===== src/rtl/decoder24_pkg.sv =====
// Shared types and helpers for the sequential 2-to-4 decoder.
package decoder24_pkg;

  localparam int unsigned N_LINES = 4;

  typedef enum logic [1:0] {
    ST_IDLE = 2'd0,
    ST_HOLD = 2'd1,
    ST_GAP  = 2'd2
  } state_e;

  localparam logic [1:0] CODE_Y0 = 2'b11;
  localparam logic [1:0] CODE_Y1 = 2'b01;
  localparam logic [1:0] CODE_Y2 = 2'b10;
  localparam logic [1:0] CODE_Y3 = 2'b00;

  // Map an input code to its one-hot output line.
  function automatic logic [3:0] code_to_onehot(input logic [1:0] code);
    logic [3:0] oh;
    oh = 4'b0000;
    case (code)
      CODE_Y0: oh = 4'b0001;
      CODE_Y1: oh = 4'b0010;
      CODE_Y2: oh = 4'b0100;
      CODE_Y3: oh = 4'b1000;
      default: oh = 4'b0000;
    endcase
    return oh;
  endfunction

endpackage


===== src/rtl/decoder24_hold_sat_cnt.sv =====
// Saturating event counter; clear takes priority over increment.
module sat_cnt #(
  parameter int unsigned CW = 8
) (
  input  logic          clk,
  input  logic          rst_n,
  input  logic          inc_i,
  input  logic          clr_i,
  output logic [CW-1:0] cnt_o
);

  logic [CW-1:0] cnt_q;
  logic [CW-1:0] cnt_d;

  always_comb begin
    cnt_d = cnt_q;
    if (clr_i) begin
      cnt_d = '0;
    end else if (inc_i && (cnt_q != '1)) begin
      cnt_d = cnt_q + CW'(1);
    end
  end

  always_ff @(posedge clk or negedge rst_n) begin
    if (!rst_n) begin
      cnt_q <= '0;
    end else begin
      cnt_q <= cnt_d;
    end
  end

  assign cnt_o = cnt_q;

endmodule


===== src/rtl/decoder24_hold.sv =====
// Sequential 2-to-4 decoder: buffered valid/ready input, one-hot strobe held
// for HOLD cycles followed by a GAP-cycle idle, with per-line event counters.
module decoder24_hold
  import decoder24_pkg::*;
#(
  parameter int unsigned HOLD = 4,
  parameter int unsigned GAP  = 1,
  parameter int unsigned CW   = 8
) (
  input  logic          clk,
  input  logic          rst_n,
  input  logic [1:0]    a,
  input  logic          a_valid,
  output logic          a_ready,
  output logic [3:0]    y,
  output logic          busy,
  input  logic [1:0]    cnt_sel,
  input  logic          cnt_clr,
  output logic [CW-1:0] cnt_out
);

  localparam int unsigned HG_MAX = (HOLD > GAP) ? HOLD : GAP;
  localparam int unsigned TW     = $clog2(HG_MAX + 1);
  localparam logic [TW-1:0] HOLD_LD = TW'(HOLD - 1);
  localparam logic [TW-1:0] GAP_LD  = (GAP > 0) ? TW'(GAP - 1) : '0;

  state_e      state_q, state_d;
  logic [TW-1:0] ctr_q, ctr_d;
  logic [1:0]  active_q, active_d;
  logic [1:0]  buf_q, buf_d;
  logic        full_q, full_d;
  logic [3:0]  y_q, y_d;
  logic        busy_q, busy_d;
  logic        load;
  logic        xfer;

  // load never looks at a_valid, so a_ready has no combinational input path.
  always_comb begin
    state_d  = state_q;
    ctr_d    = ctr_q;
    active_d = active_q;
    load     = 1'b0;
    case (state_q)
      ST_IDLE: begin
        if (full_q) begin
          load    = 1'b1;
          state_d = ST_HOLD;
          ctr_d   = HOLD_LD;
        end
      end
      ST_HOLD: begin
        if (ctr_q != '0) begin
          ctr_d = ctr_q - TW'(1);
        end else if (GAP > 0) begin
          state_d = ST_GAP;
          ctr_d   = GAP_LD;
        end else if (full_q) begin
          load  = 1'b1;
          ctr_d = HOLD_LD;
        end else begin
          state_d = ST_IDLE;
        end
      end
      ST_GAP: begin
        if (ctr_q != '0) begin
          ctr_d = ctr_q - TW'(1);
        end else if (full_q) begin
          load    = 1'b1;
          state_d = ST_HOLD;
          ctr_d   = HOLD_LD;
        end else begin
          state_d = ST_IDLE;
        end
      end
      default: begin
        state_d = ST_IDLE;
        ctr_d   = '0;
      end
    endcase
    if (load) begin
      active_d = buf_q;
    end

    a_ready = !full_q || load;
    xfer    = a_valid && a_ready;
    full_d  = full_q;
    buf_d   = buf_q;
    if (xfer) begin
      full_d = 1'b1;
      buf_d  = a;
    end else if (load) begin
      full_d = 1'b0;
    end

    y_d    = (state_d == ST_HOLD) ? code_to_onehot(active_d) : 4'b0000;
    busy_d = (state_d != ST_IDLE) || full_d;
  end

  always_ff @(posedge clk or negedge rst_n) begin
    if (!rst_n) begin
      state_q  <= ST_IDLE;
      ctr_q    <= '0;
      active_q <= '0;
      buf_q    <= '0;
      full_q   <= 1'b0;
      y_q      <= '0;
      busy_q   <= 1'b0;
    end else begin
      state_q  <= state_d;
      ctr_q    <= ctr_d;
      active_q <= active_d;
      buf_q    <= buf_d;
      full_q   <= full_d;
      y_q      <= y_d;
      busy_q   <= busy_d;
    end
  end

  assign y    = y_q;
  assign busy = busy_q;

  // One counter per output line, bumped by the line of the code being loaded.
  logic [3:0]    inc_w;
  logic [CW-1:0] cnt_w [N_LINES];

  assign inc_w = load ? code_to_onehot(buf_q) : 4'b0000;

  for (genvar i = 0; i < N_LINES; i++) begin : g_cnt
    sat_cnt #(.CW(CW)) u_cnt (
      .clk   (clk),
      .rst_n (rst_n),
      .inc_i (inc_w[i]),
      .clr_i (cnt_clr),
      .cnt_o (cnt_w[i])
    );
  end

  assign cnt_out = cnt_w[cnt_sel];

endmodule


===== config.mk =====
export PLATFORM = ihp-sg13g2
export DESIGN_NAME = decoder24_hold
export DESIGN_NICKNAME = d
export VERILOG_FILES = /design/src/rtl/decoder24_pkg.sv /design/src/rtl/decoder24_hold_sat_cnt.sv /design/src/rtl/decoder24_hold.sv
export SDC_FILE = /design/constraint.sdc
export NUM_CORES = 1
export LEC_CHECK = 0
export BUFFER_PORTS_ARGS = -buffer_cell sg13g2_buf_2
export CAP_MARGIN = 20
export CORE_MARGIN = 25
export CORE_UTILIZATION = 54
export CTS_BUF_LIST = sg13g2_buf_8
export DETAILED_ROUTE_END_ITERATION = 10
export PLACE_DENSITY = 0.75
export SLEW_MARGIN = 10
export SYNTH_ARGS = -nofsm -noshare
export SYNTH_HDL_FRONTEND = slang
export SYNTH_SLANG_ARGS = --single-unit

===== constraint.sdc =====
create_clock -name clk -period 2.69 [get_ports clk]
set_input_delay 0.1345 -clock clk [delete_from_list [all_inputs] [get_ports clk]]
set_output_delay 0.1345 -clock clk [all_outputs]
set_load 0.01 [all_outputs]

==> results of run 1 <==
-- cells in the final DEF, fill, tap and decap left out --
| cell type | count |
|---|---|
| a21o_1 | 4 |
| a21oi_1 | 20 |
| a21oi_2 | 1 |
| a221oi_1 | 2 |
| a22oi_1 | 3 |
| and2_1 | 5 |
| and3_1 | 6 |
| and4_1 | 4 |
| buf_1 | 16 |
| buf_2 | 21 |
| buf_8 | 9 |
| dfrbpq_1 | 47 |
| inv_1 | 14 |
| mux2_1 | 6 |
| mux4_1 | 8 |
| nand2_1 | 23 |
| nand2b_1 | 4 |
| nand2b_2 | 1 |
| nand3_1 | 15 |
| nand4_1 | 6 |
| nor2_1 | 28 |
| nor2b_1 | 5 |
| nor2b_2 | 1 |
| nor3_1 | 24 |
| nor3_2 | 1 |
| nor4_1 | 9 |
| nor4_2 | 1 |
| o21ai_1 | 7 |
| or2_1 | 6 |
| or3_1 | 1 |
| xnor2_1 | 6 |
| xor2_1 | 4 |
-- per-stage QoR --
step	area [um2]	util, %	power, mW
2_1_floorplan	4674	-	1.451
3_3_place_gp	4892	58.51	1.566
3_5_place_dp	4892	58.51	1.577
4_1_cts	5109	61.11	1.995
5_1_grt	5109	61.11	2.082
6_report	5109	61.11	1.983
-- layout make-up --
class,count,area (um2)
flip-flops and latches,47,2302
repair buffers,37,306.6
inverters,13,70.76
clock buffers,9,212.3
clock inverters,1,5.443
fillers,418,3251
multi-input cells,201,2212
-- worst paths after layout --
check | slack [ns] | endpoint | cells after the start | startpoint
min reg2reg | 0.31 | g_cnt[0].u_cnt.cnt_o[7] | 2 | g_cnt[0].u_cnt.cnt_o[7]
max | 1.24 | g_cnt[1].u_cnt.cnt_o[6] | 7 | state_q[0]
max reg2reg | 1.24 | g_cnt[1].u_cnt.cnt_o[6] | 7 | state_q[0]
min in group asynchronous | 0.19 | ctr_q[0] | 1 | rst_n
min | 0.13 | g_cnt[0].u_cnt.cnt_o[0] | 2 | cnt_clr
max in group asynchronous | 2.00 | g_cnt[3].u_cnt.cnt_o[3] | 3 | rst_n
-- flip-flops by register name, indices dropped and copies added (netlist names) --
register / flops
active_q: 2
g_cnt.u_cnt.cnt_o: 32
busy: 1
state_q: 2
y: 4
buf_q: 2
ctr_q: 3
full_q: 1
-- where the power goes --
| part | switching (mW) | internal, mW |
|---|---|---|
| clock network | 0.168 | 0.247 |
| logic | 0.252 | 0.164 |
| registers | 0.0623 | 1.09 |
| total | 0.482 | 1.50 |
-- layer usage --
| layer | up-vias | global-route usage, % | wire length [um] |
|---|---|---|---|
| Metal4 | 0 | 0 | 203 |
| Metal2 | 936 | 15.67 | 4394 |
| Metal3 | 46 | 8.780 | 3457 |
| Metal5 | - | 0 | 0 |
| Metal1 | 1089 | - | - |
-- synth_stat cells (7+ instances only) --
master and instances:
o21ai_1 7, nand2_1 23, mux4_1 8, nor3_1 24
nor4_1 9, buf_1 7, a21oi_1 20, nand3_1 15
dfrbpq_1 47, nor2_1 28, inv_1 13
-- cells by family (layout without fill, tap and decap cells) --
family,count (synthesis),count (layout),share of synthesized area [%]
xor+xnor,10,10,3.106
compound gates,37,37,7.956
flops,47,47,49.26
buf+inv,23,60,3.416
simple gates,140,140,27.41
mux,14,14,8.851
-- worst max-delay path: stages, from the launching register on --
cell      delay [ns]
dfrbpq_1        0.18
buf_1           0.14
nor2b_2         0.14
o21ai_1         0.15
buf_1           0.19
nor4_1          0.26
mux2_1          0.21
nor2b_1         0.07
==> flow_summary.json, run 1 <==
{
  "die_w_um": 143.0,
  "end_kind": "register",
  "cts_tree": "done",
  "tightest_slew_ns": 0.2768,
  "yosys_warnings": 1,
  "gp_congestion": 0.4957,
  "initial_core_util_pct": 55.90,
  "layout.nets": 317,
  "rows": 24,
  "postCtsSetupBuffers": 0,
  "grt_max_degree": 9,
  "syn_inst": 271,
  "layout.cells.non_filler": 308,
  "vias": 2071,
  "crit_type": "reg -> reg",
  "num_antenna_cells": 0,
  "core-area_mm2": 0.008361,
  "seq_area_frac_synth_pct": 49.26,
  "hold_viol_final": 0,
  "fin_ws_ns": 1.236,
  "place_hpwl_mm": 6.304,
  "antenna_found_initial": 0,
  "io-pin-count": 22,
  "avgRoutedWirePerCell_um": 26.15,
  "synth_top_flop_cell": "dfrbpq_1",
  "drtIter0Drc": 110,
  "firstDrtPassIters": 4,
  "status": "finished, final reports clean",
  "htree_levels": 3,
  "first_global_vias": 2171,
  "required_ns": 2.74,
  "slew_headroom_pct": 88.96,
  "synth_area_leaders": "dfrbpq_1 49%, mux4_1 6.5%, nor3_1 4.7%, nor2_1 4.3%, a21oi_1 3.9%",
  "root_buffer": "buf_8",
  "cp_max_fo": 8,
  "clk_latency_ns": 0.17,
  "ir_drop_uv": 4787,
  "drv_fanout": 0,
  "overflow": 0,
  "grt_pass1_wl_mm": 13.56,
  "viasPerCell": 6.724,
  "syn_area_mm2": 0.004674,
  "startpoint_type": "register",
  "design.die.area_mm2": 0.02046,
  "grtUsageTotal_pct": 5.909,
  "synth_top_area_cell": "dfrbpq_1",
  "cap_violations": 0,
  "clkTransAtPathRegs_ns": 0.03,
  "dpl.cell_count": 298,
  "portBuffers": 21,
  "clock.fmax_mhz": 687.9,
  "skew_ns": 0.003032,
  "crit_arrival_ns": 1.51,
  "cts_made_buffers": 9,
  "synth_cell_type_count": 32,
  "place_ws_ns": 1.261,
  "cts.sinks": 47,
  "hold_path_class": "in -> reg",
  "syn_area_per_cell_um2": 17.25,
  "leakage_nw": 228.2,
  "drc": 0,
  "synth_top_cell_area_share_pct": 49.26,
  "syn_nets": 279,
  "rsz0062_at_grt": "no",
  "wirelength_mm": 8.055,
  "postCtsHoldBufs": 0,
  "power.density_mw_per_mm2": 388.1,
  "finalSetupTns_ns": 0,
  "chipHeight_um": 143.0,
  "drive_gt1_share_pct": 11.36,
  "slew_violations": 0,
  "postRouteAntennaNets": 0,
  "min_period_over_period_pct": 54.04,
  "ctsResizeCount": 0,
  "cts-root-to-sink-buffers": 2,
  "hold_slack_ns": 0.1325,
  "nWellTaps": 0,
  "setup_violations": 0,
  "synth_seq_cells": 47,
  "min_period_ns": 1.454,
  "syn2layout_area_growth_pct": 9.317
}
Power figures use the tool's default switching activity.
==> run 2: changes to the inputs <==
--- a/config.mk
+++ b/config.mk
@@ -5,13 +5,14 @@
 export SDC_FILE = /design/constraint.sdc
 export NUM_CORES = 1
 export LEC_CHECK = 0
+export ABC_AREA = 1
 export BUFFER_PORTS_ARGS = -buffer_cell sg13g2_buf_2
 export CAP_MARGIN = 20
 export CORE_MARGIN = 25
 export CORE_UTILIZATION = 54
 export CTS_BUF_LIST = sg13g2_buf_8
 export DETAILED_ROUTE_END_ITERATION = 10
-export PLACE_DENSITY = 0.75
+export PLACE_DENSITY = 0.78
 export SLEW_MARGIN = 10
 export SYNTH_ARGS = -nofsm -noshare
 export SYNTH_HDL_FRONTEND = slang
==> constraint.sdc (replaced) <==
create_clock -name clk -period 1.3 [get_ports clk]
set_input_delay 0.065 -clock clk [delete_from_list [all_inputs] [get_ports clk]]
set_output_delay 0.065 -clock clk [all_outputs]
set_load 0.01 [all_outputs]
==> run 2 against run 1 <==
  * Global-route usage shrank 0.16 points
  * Register-to-register slack lost 1.1 ns
  * Worst setup slack got worse by 1.1 ns
  * Synthesized cell count is 32% higher
==> flow_summary.json, run 2 <==
{
  "status": "finished, final reports clean",
  "syn_area_mm2": 0.004857,
  "htree_levels": 3,
  "cpPeakStageDelay_ns": 0.20,
  "tightest_slew_ns": 0.2298,
  "slew_headroom_pct": 90.83,
  "cts_tree": "done",
  "setup_violations": 0,
  "seqCellArea_mm2": 0.002302,
  "yosys-top-cells-count": "93 x nand2_1, 47 x dfrbpq_1, 38 x inv_1",
  "vias": 2467,
  "synth_cell_type_count": 22,
  "fin_ws_ns": 0.1146,
  "cap_violations": 0,
  "largest_reg_flops": 32,
  "rr_endpoint": "g_cnt[1].u_cnt.cnt_o[4]",
  "hold_slack_ns": 0.07160,
  "holdCritStartpoint": "a[1]",
  "synth_area_leaders": "dfrbpq_1 47%, nand2_1 14%, nand3_1 6.5%, a21oi_1 6.4%, nor2_1 5.1%",
  "path_buf_inv": 0,
  "min_delay_worst_endpoint": "buf_q[1]",
  "rrSetupSlack_ns": 0.11,
  "wl_metal3_mm": 3.757,
  "finalSetupTns_ns": 0,
  "drtIter0Drc": 174,
  "avgRoutedWirePerCell_um": 20.91,
  "dr_wl_metal4_um": 373,
  "cts_made_buffers": 9,
  "synth_top_cell_area_share_pct": 47.41,
  "place_hpwl_mm": 6.845,
  "io-pin-count": 22,
  "firstDrtPassIters": 4,
  "hold_path_class": "in -> reg",
  "drc": 0,
  "ir_drop_uv": 10850,
  "required_ns": 1.35,
  "die_w_um": 144.8,
  "final_cell_mix": "93 x nand2_1, 47 x dfrbpq_1, 39 x inv_1, 36 x buf_1, 35 x nand3_1",
  "slew_violations": 0,
  "cp_max_fo": 7,
  "num_antenna_cells": 0,
  "postCtsHoldBufs": 0,
  "leakage_nw": 215.5,
  "grtUsageTotal_pct": 5.745,
  "overflow": 0,
  "rr_startpoint": "ctr_q[0]",
  "antenna_found_initial": 0,
  "synth_top_flop_cell": "dfrbpq_1",
  "rows": 24,
  "root_buffer": "buf_8",
  "end_kind": "register",
  "portBuffers": 21,
  "layout.cells.non_filler": 416,
  "nWellTaps": 0,
  "drive_gt1_share_pct": 10.58,
  "gp_congestion": 0.4879,
  "place_ws_ns": 0.09965,
  "min_period_over_period_pct": 91.18,
  "crit_type": "reg -> reg",
  "skew_ns": 0.002807,
  "rsz0062_at_grt": "no",
  "seq_area_frac_synth_pct": 47.41,
  "cts.sinks": 47,
  "yosys_warnings": 1,
  "crit_arrival_ns": 1.24,
  "synth_seq_cells": 47,
  "syn2layout_area_growth_pct": 11.92,
  "wirelength_mm": 8.698,
  "synth_top_area_cell": "dfrbpq_1",
  "layout_commonest_cell": "nand2_1",
  "multi_input_area_mm2": 0.002248,
  "min_period_ns": 1.185,
  "crit_top_cell": "nand2_2",
  "min_path_cells": 3,
  "hold_viol_final": 0,
  "ff2ff_path_depth": 9,
  "initial_core_util_pct": 56.91,
  "slowest_stage": "dfrbpq_1",
  "synthMostInstantiatedCell": "nand2_1",
  "power.density_mw_per_mm2": 753.7,
  "clkTransAtPathRegs_ns": 0.03,
  "dpl.cell_count": 397,
  "clk_latency_ns": 0.17,
  "finalPower_mw": 4.097,
  "syn_area_per_cell_um2": 13.57,
  "layout.nets": 425,
  "wl_metal2_mm": 4.559,
  "design.die.area_mm2": 0.02098,
  "startpoint_type": "register",
  "cts-root-to-sink-buffers": 2,
  "grt_max_degree": 9,
  "chipHeight_um": 144.8,
  "crit_cells": 9,
  "first_global_vias": 2348,
  "cp_cell_sequence": "nor2_2 > nand2_2 > nand2_2 > nand3_1 > nor2b_2 > nand2_2 > nand2_2 > nand2_1 > nand2_1",
  "core-area_mm2": 0.008535,
  "postRouteAntennaNets": 0,
  "clock.fmax_mhz": 843.6,
  "syn_nets": 366,
  "cp_top_family": "simple AND/OR/NAND/NOR gates",
  "syn_inst": 358,
  "n_fill_cell": 466,
  "highest_layer": "Metal5",
  "grt_pass1_wl_mm": 14.07,
  "viasPerCell": 5.930,
  "drv_fanout": 0
}
[run 2: where the power goes]
part | switching (mW) | internal [mW]
clock | 0.354 | 0.511
sequential | 0.0909 | 2.27
combinational | 0.562 | 0.308
total | 1.01 | 3.09
[run 2: worst max path at each step]
stage / from / endpoint / slack (ns)
final: ctr_q[0] / g_cnt[1].u_cnt.cnt_o[4] / 0.11
after global routing: ctr_q[0] / g_cnt[1].u_cnt.cnt_o[4] / 0.009
after CTS: ctr_q[0] / g_cnt[1].u_cnt.cnt_o[4] / 0.09
after detailed placement: ctr_q[0] / g_cnt[1].u_cnt.cnt_o[4] / 0.1
after global placement: ctr_q[0] / g_cnt[1].u_cnt.cnt_o[5] / 0.13
after floorplan: g_cnt[3].u_cnt.cnt_o[0] / g_cnt[3].u_cnt.cnt_o[0] / 0.31
[run 2: cell families after synthesis]
kind of cell | synth area share, %
AND/OR/NAND/NOR | 35.08
AO/OA/AOI/OAI | 9.332
buffers and inverters | 6.388
flip-flops | 47.41
XOR/XNOR | 1.793
[run 2: cell type report]
class | instances | area share, %
clock buffers | 9 | 3.905
clock inverters | 1 | 0.1001
inverters | 38 | 3.805
multi-input cells | 263 | 41.36
flip-flops and latches | 47 | 42.36
repair buffers | 58 | 8.478
[run 2: layer usage]
layer	track usage, %	vias up
Metal4	0.1070	4
Metal2	14.53	1088
Metal5	0	-
Metal1	-	1319
Metal3	8.982	56
[run 2: tightest hold or removal path, cell delays in order]
cell and delay [ns]:
buf_2 0.06, nor2_1 0.06, a21oi_1 0.03
[run 2: repair_timing]
action,in CTS,in global routing
gates resized for setup,0,1
setup endpoints to repair,0,6
setup buffers,0,9
[run 2: stage by stage]
| stage | cell area [um2] | util (%) |
|---|---|---|
| finish | 5436 | 63.69 |
| global route | 5436 | 63.69 |
| CTS | 5367 | 62.88 |
| detailed placement | 5149 | 60.33 |
| global placement | 5149 | 60.33 |
| floorplan | 4857 | - |
==> run 3: changes to the inputs <==
--- a/config.mk
+++ b/config.mk
@@ -8,11 +8,10 @@
 export ABC_AREA = 1
 export BUFFER_PORTS_ARGS = -buffer_cell sg13g2_buf_2
 export CAP_MARGIN = 20
-export CORE_MARGIN = 25
-export CORE_UTILIZATION = 54
+export CORE_UTILIZATION = 45
 export CTS_BUF_LIST = sg13g2_buf_8
 export DETAILED_ROUTE_END_ITERATION = 10
-export PLACE_DENSITY = 0.78
+export PLACE_DENSITY = 0.66
 export SLEW_MARGIN = 10
 export SYNTH_ARGS = -nofsm -noshare
 export SYNTH_HDL_FRONTEND = slang
==> run 3 against run 2 <==
  * Global-route usage up 0.32 points
  * Clock power fell by 0.7%
  * Sequential share of layout area up 0.27 points
  * Critical endpoint unchanged
  * Critical path depth stayed put
==> flow_summary.json, run 3 (synthesis gave the netlist of run 2 again) <==
{
  "status": "finished, final reports clean",
  "drtIter0Drc": 110,
  "cts_tree": "done",
  "min_path_cells": 3,
  "vias": 2390,
  "internal_power_mw": 3.091,
  "finalSetupTns_ns": 0,
  "firstDrtPassIters": 4,
  "cts_made_buffers": 9,
  "nWellTaps": 0,
  "chipHeight_um": 138.9,
  "antenna_found_initial": 0,
  "clk_latency_ns": 0.17,
  "leakage_nw": 339.8,
  "end_kind": "register",
  "crit_top_cell": "nand2_2",
  "min_delay_worst_endpoint": "buf_q[1]",
  "largest_reg_flops": 32,
  "power_frac_seq_pct": 58.0,
  "portBuffers": 21,
  "rrSetupSlack_ns": 0.12,
  "place_hpwl_mm": 6.568,
  "avgRoutedWirePerCell_um": 20.15,
  "ff2ff_path_depth": 9,
  "slowest_stage": "dfrbpq_1",
  "grt_max_degree": 9,
  "die_w_um": 138.9,
  "power.switching_uw": 990.5,
  "wirelength_mm": 8.263,
  "n_fill_cell": 641,
  "tightest_slew_ns": 0.2203,
  "clock.fmax_mhz": 848.6,
  "gp_congestion": 0.4573,
  "slew_violations": 0,
  "skew_ns": 0.002747,
  "ir_drop_uv": 10820,
  "hold_viol_final": 0,
  "grt_pass1_wl_mm": 13.51,
  "io-pin-count": 22,
  "crit_arrival_ns": 1.23,
  "hold_path_class": "in -> reg",
  "cp_max_fo": 7,
  "switching_share_pct": 24.27,
  "crit_type": "reg -> reg",
  "rows": 27,
  "layout.nets": 419,
  "pwr-share-clk_pct": 21.0,
  "layout.cells.non_filler": 410,
  "min_period_over_period_pct": 90.64,
  "drv_fanout": 0,
  "layout_commonest_cell": "nand2_1",
  "holdCritStartpoint": "a[1]",
  "dpl.cell_count": 396,
  "rr_endpoint": "g_cnt[1].u_cnt.cnt_o[4]",
  "power.density_mw_per_mm2": 755.7,
  "startpoint_type": "register",
  "design.die.area_mm2": 0.01929,
  "initial_core_util_pct": 46.12,
  "syn2layout_area_growth_pct": 11.21,
  "num_antenna_cells": 0,
  "combPwrFrac_pct": 21.0,
  "wl_metal3_mm": 3.857,
  "overflow": 0,
  "final_cell_mix": "93 x nand2_1, 47 x dfrbpq_1, 39 x inv_1, 35 x nand3_1",
  "cts.sinks": 47,
  "grtUsageTotal_pct": 6.067,
  "drive_gt1_share_pct": 11.22,
  "clkTransAtPathRegs_ns": 0.03,
  "rr_startpoint": "ctr_q[0]",
  "dr_wl_metal4_um": 276,
  "cp_cell_sequence": "nor2_2 > nand2_2 > nand2_2 > nand3_1 > nor2b_2 > nand2_2 > nand2_2 > nand2_1 > nand2_1",
  "core-area_mm2": 0.01053,
  "cap_violations": 0,
  "postRouteAntennaNets": 0,
  "viasPerCell": 5.829,
  "required_ns": 1.35,
  "htree_levels": 3,
  "root_buffer": "buf_8",
  "first_global_vias": 2341,
  "drc": 0,
  "wl_metal2_mm": 4.130,
  "cts-root-to-sink-buffers": 2,
  "rsz0062_at_grt": "no",
  "slew_headroom_pct": 91.21,
  "min_period_ns": 1.178,
  "postCtsHoldBufs": 0,
  "setup_violations": 0,
  "cpPeakStageDelay_ns": 0.20
}
==> run 3: changes by cell type in the layout (fill, tap and decap cells not counted), sizes merged <==
cell / delta
buf: -6
==> run 3: through the flow <==
step | area (um2) | setup WS [ns] | hold WS, ns | power, mW | util (%)
after detailed placement | 5151 | 0.1420 | 0.2493 | 3.218 | 48.91
after floorplan | 4857 | 0.3080 | 0.1620 | 2.949 | -
after CTS | 5369 | 0.1274 | 0.06287 | 4.079 | 50.97
after global routing | 5401 | 0.01097 | 0.06675 | 4.278 | 51.28
final | 5401 | 0.1216 | 0.07404 | 4.082 | 51.28
after global placement | 5151 | 0.1758 | 0.2487 | 3.209 | 48.91
==> run 3: per-layer routing <==
layer | track usage [%] | share of wire (%)
Metal2 | 14.67 | 50
Metal3 | 10.12 | 47
Metal4 | 0.02420 | 3.3
Metal5 | 0 | 0
==> run 3: worst max-delay path, delay by kind of cell, from the launching register on <==
| family | cells | cell delay (ns) |
|---|---|---|
| AND/OR/NAND/NOR | 9 | 0.87 |
| flip-flops | 1 | 0.20 |
==> run 3: power by group through the flow <==
stage	clock [mW]	combinational (mW)	sequential, mW
3_5_place_dp	0	0.836	2.38
6_report	0.859	0.855	2.37
5_1_grt	0.922	0.970	2.39
3_3_place_gp	0	0.831	2.38
4_1_cts	0.874	0.838	2.37
2_1_floorplan	0	0.568	2.38
==> run 3: worst max-delay path by stage <==
stage | to | from
2_1_floorplan | g_cnt[3].u_cnt.cnt_o[0] | g_cnt[3].u_cnt.cnt_o[0]
3_3_place_gp | g_cnt[0].u_cnt.cnt_o[4] | ctr_q[0]
3_5_place_dp | g_cnt[0].u_cnt.cnt_o[4] | ctr_q[0]
4_1_cts | g_cnt[0].u_cnt.cnt_o[6] | ctr_q[0]
5_1_grt | g_cnt[1].u_cnt.cnt_o[5] | ctr_q[0]
6_report | g_cnt[1].u_cnt.cnt_o[4] | ctr_q[0]
==> run 3: timing repair <==
action	in CTS	in global routing
setup buffers	0	4
resized for setup	0	1
setup endpoints to repair	0	2
==> run 3: layout make-up <==
class,instances,area [um2],area share [%]
inverters,38,206.8,3.829
clock buffers,9,212.3,3.930
clock inverters,1,5.443,0.1008
multi-input cells,263,2248,41.62
flip-flops and latches,47,2302,42.63
repair buffers,52,426.4,7.894
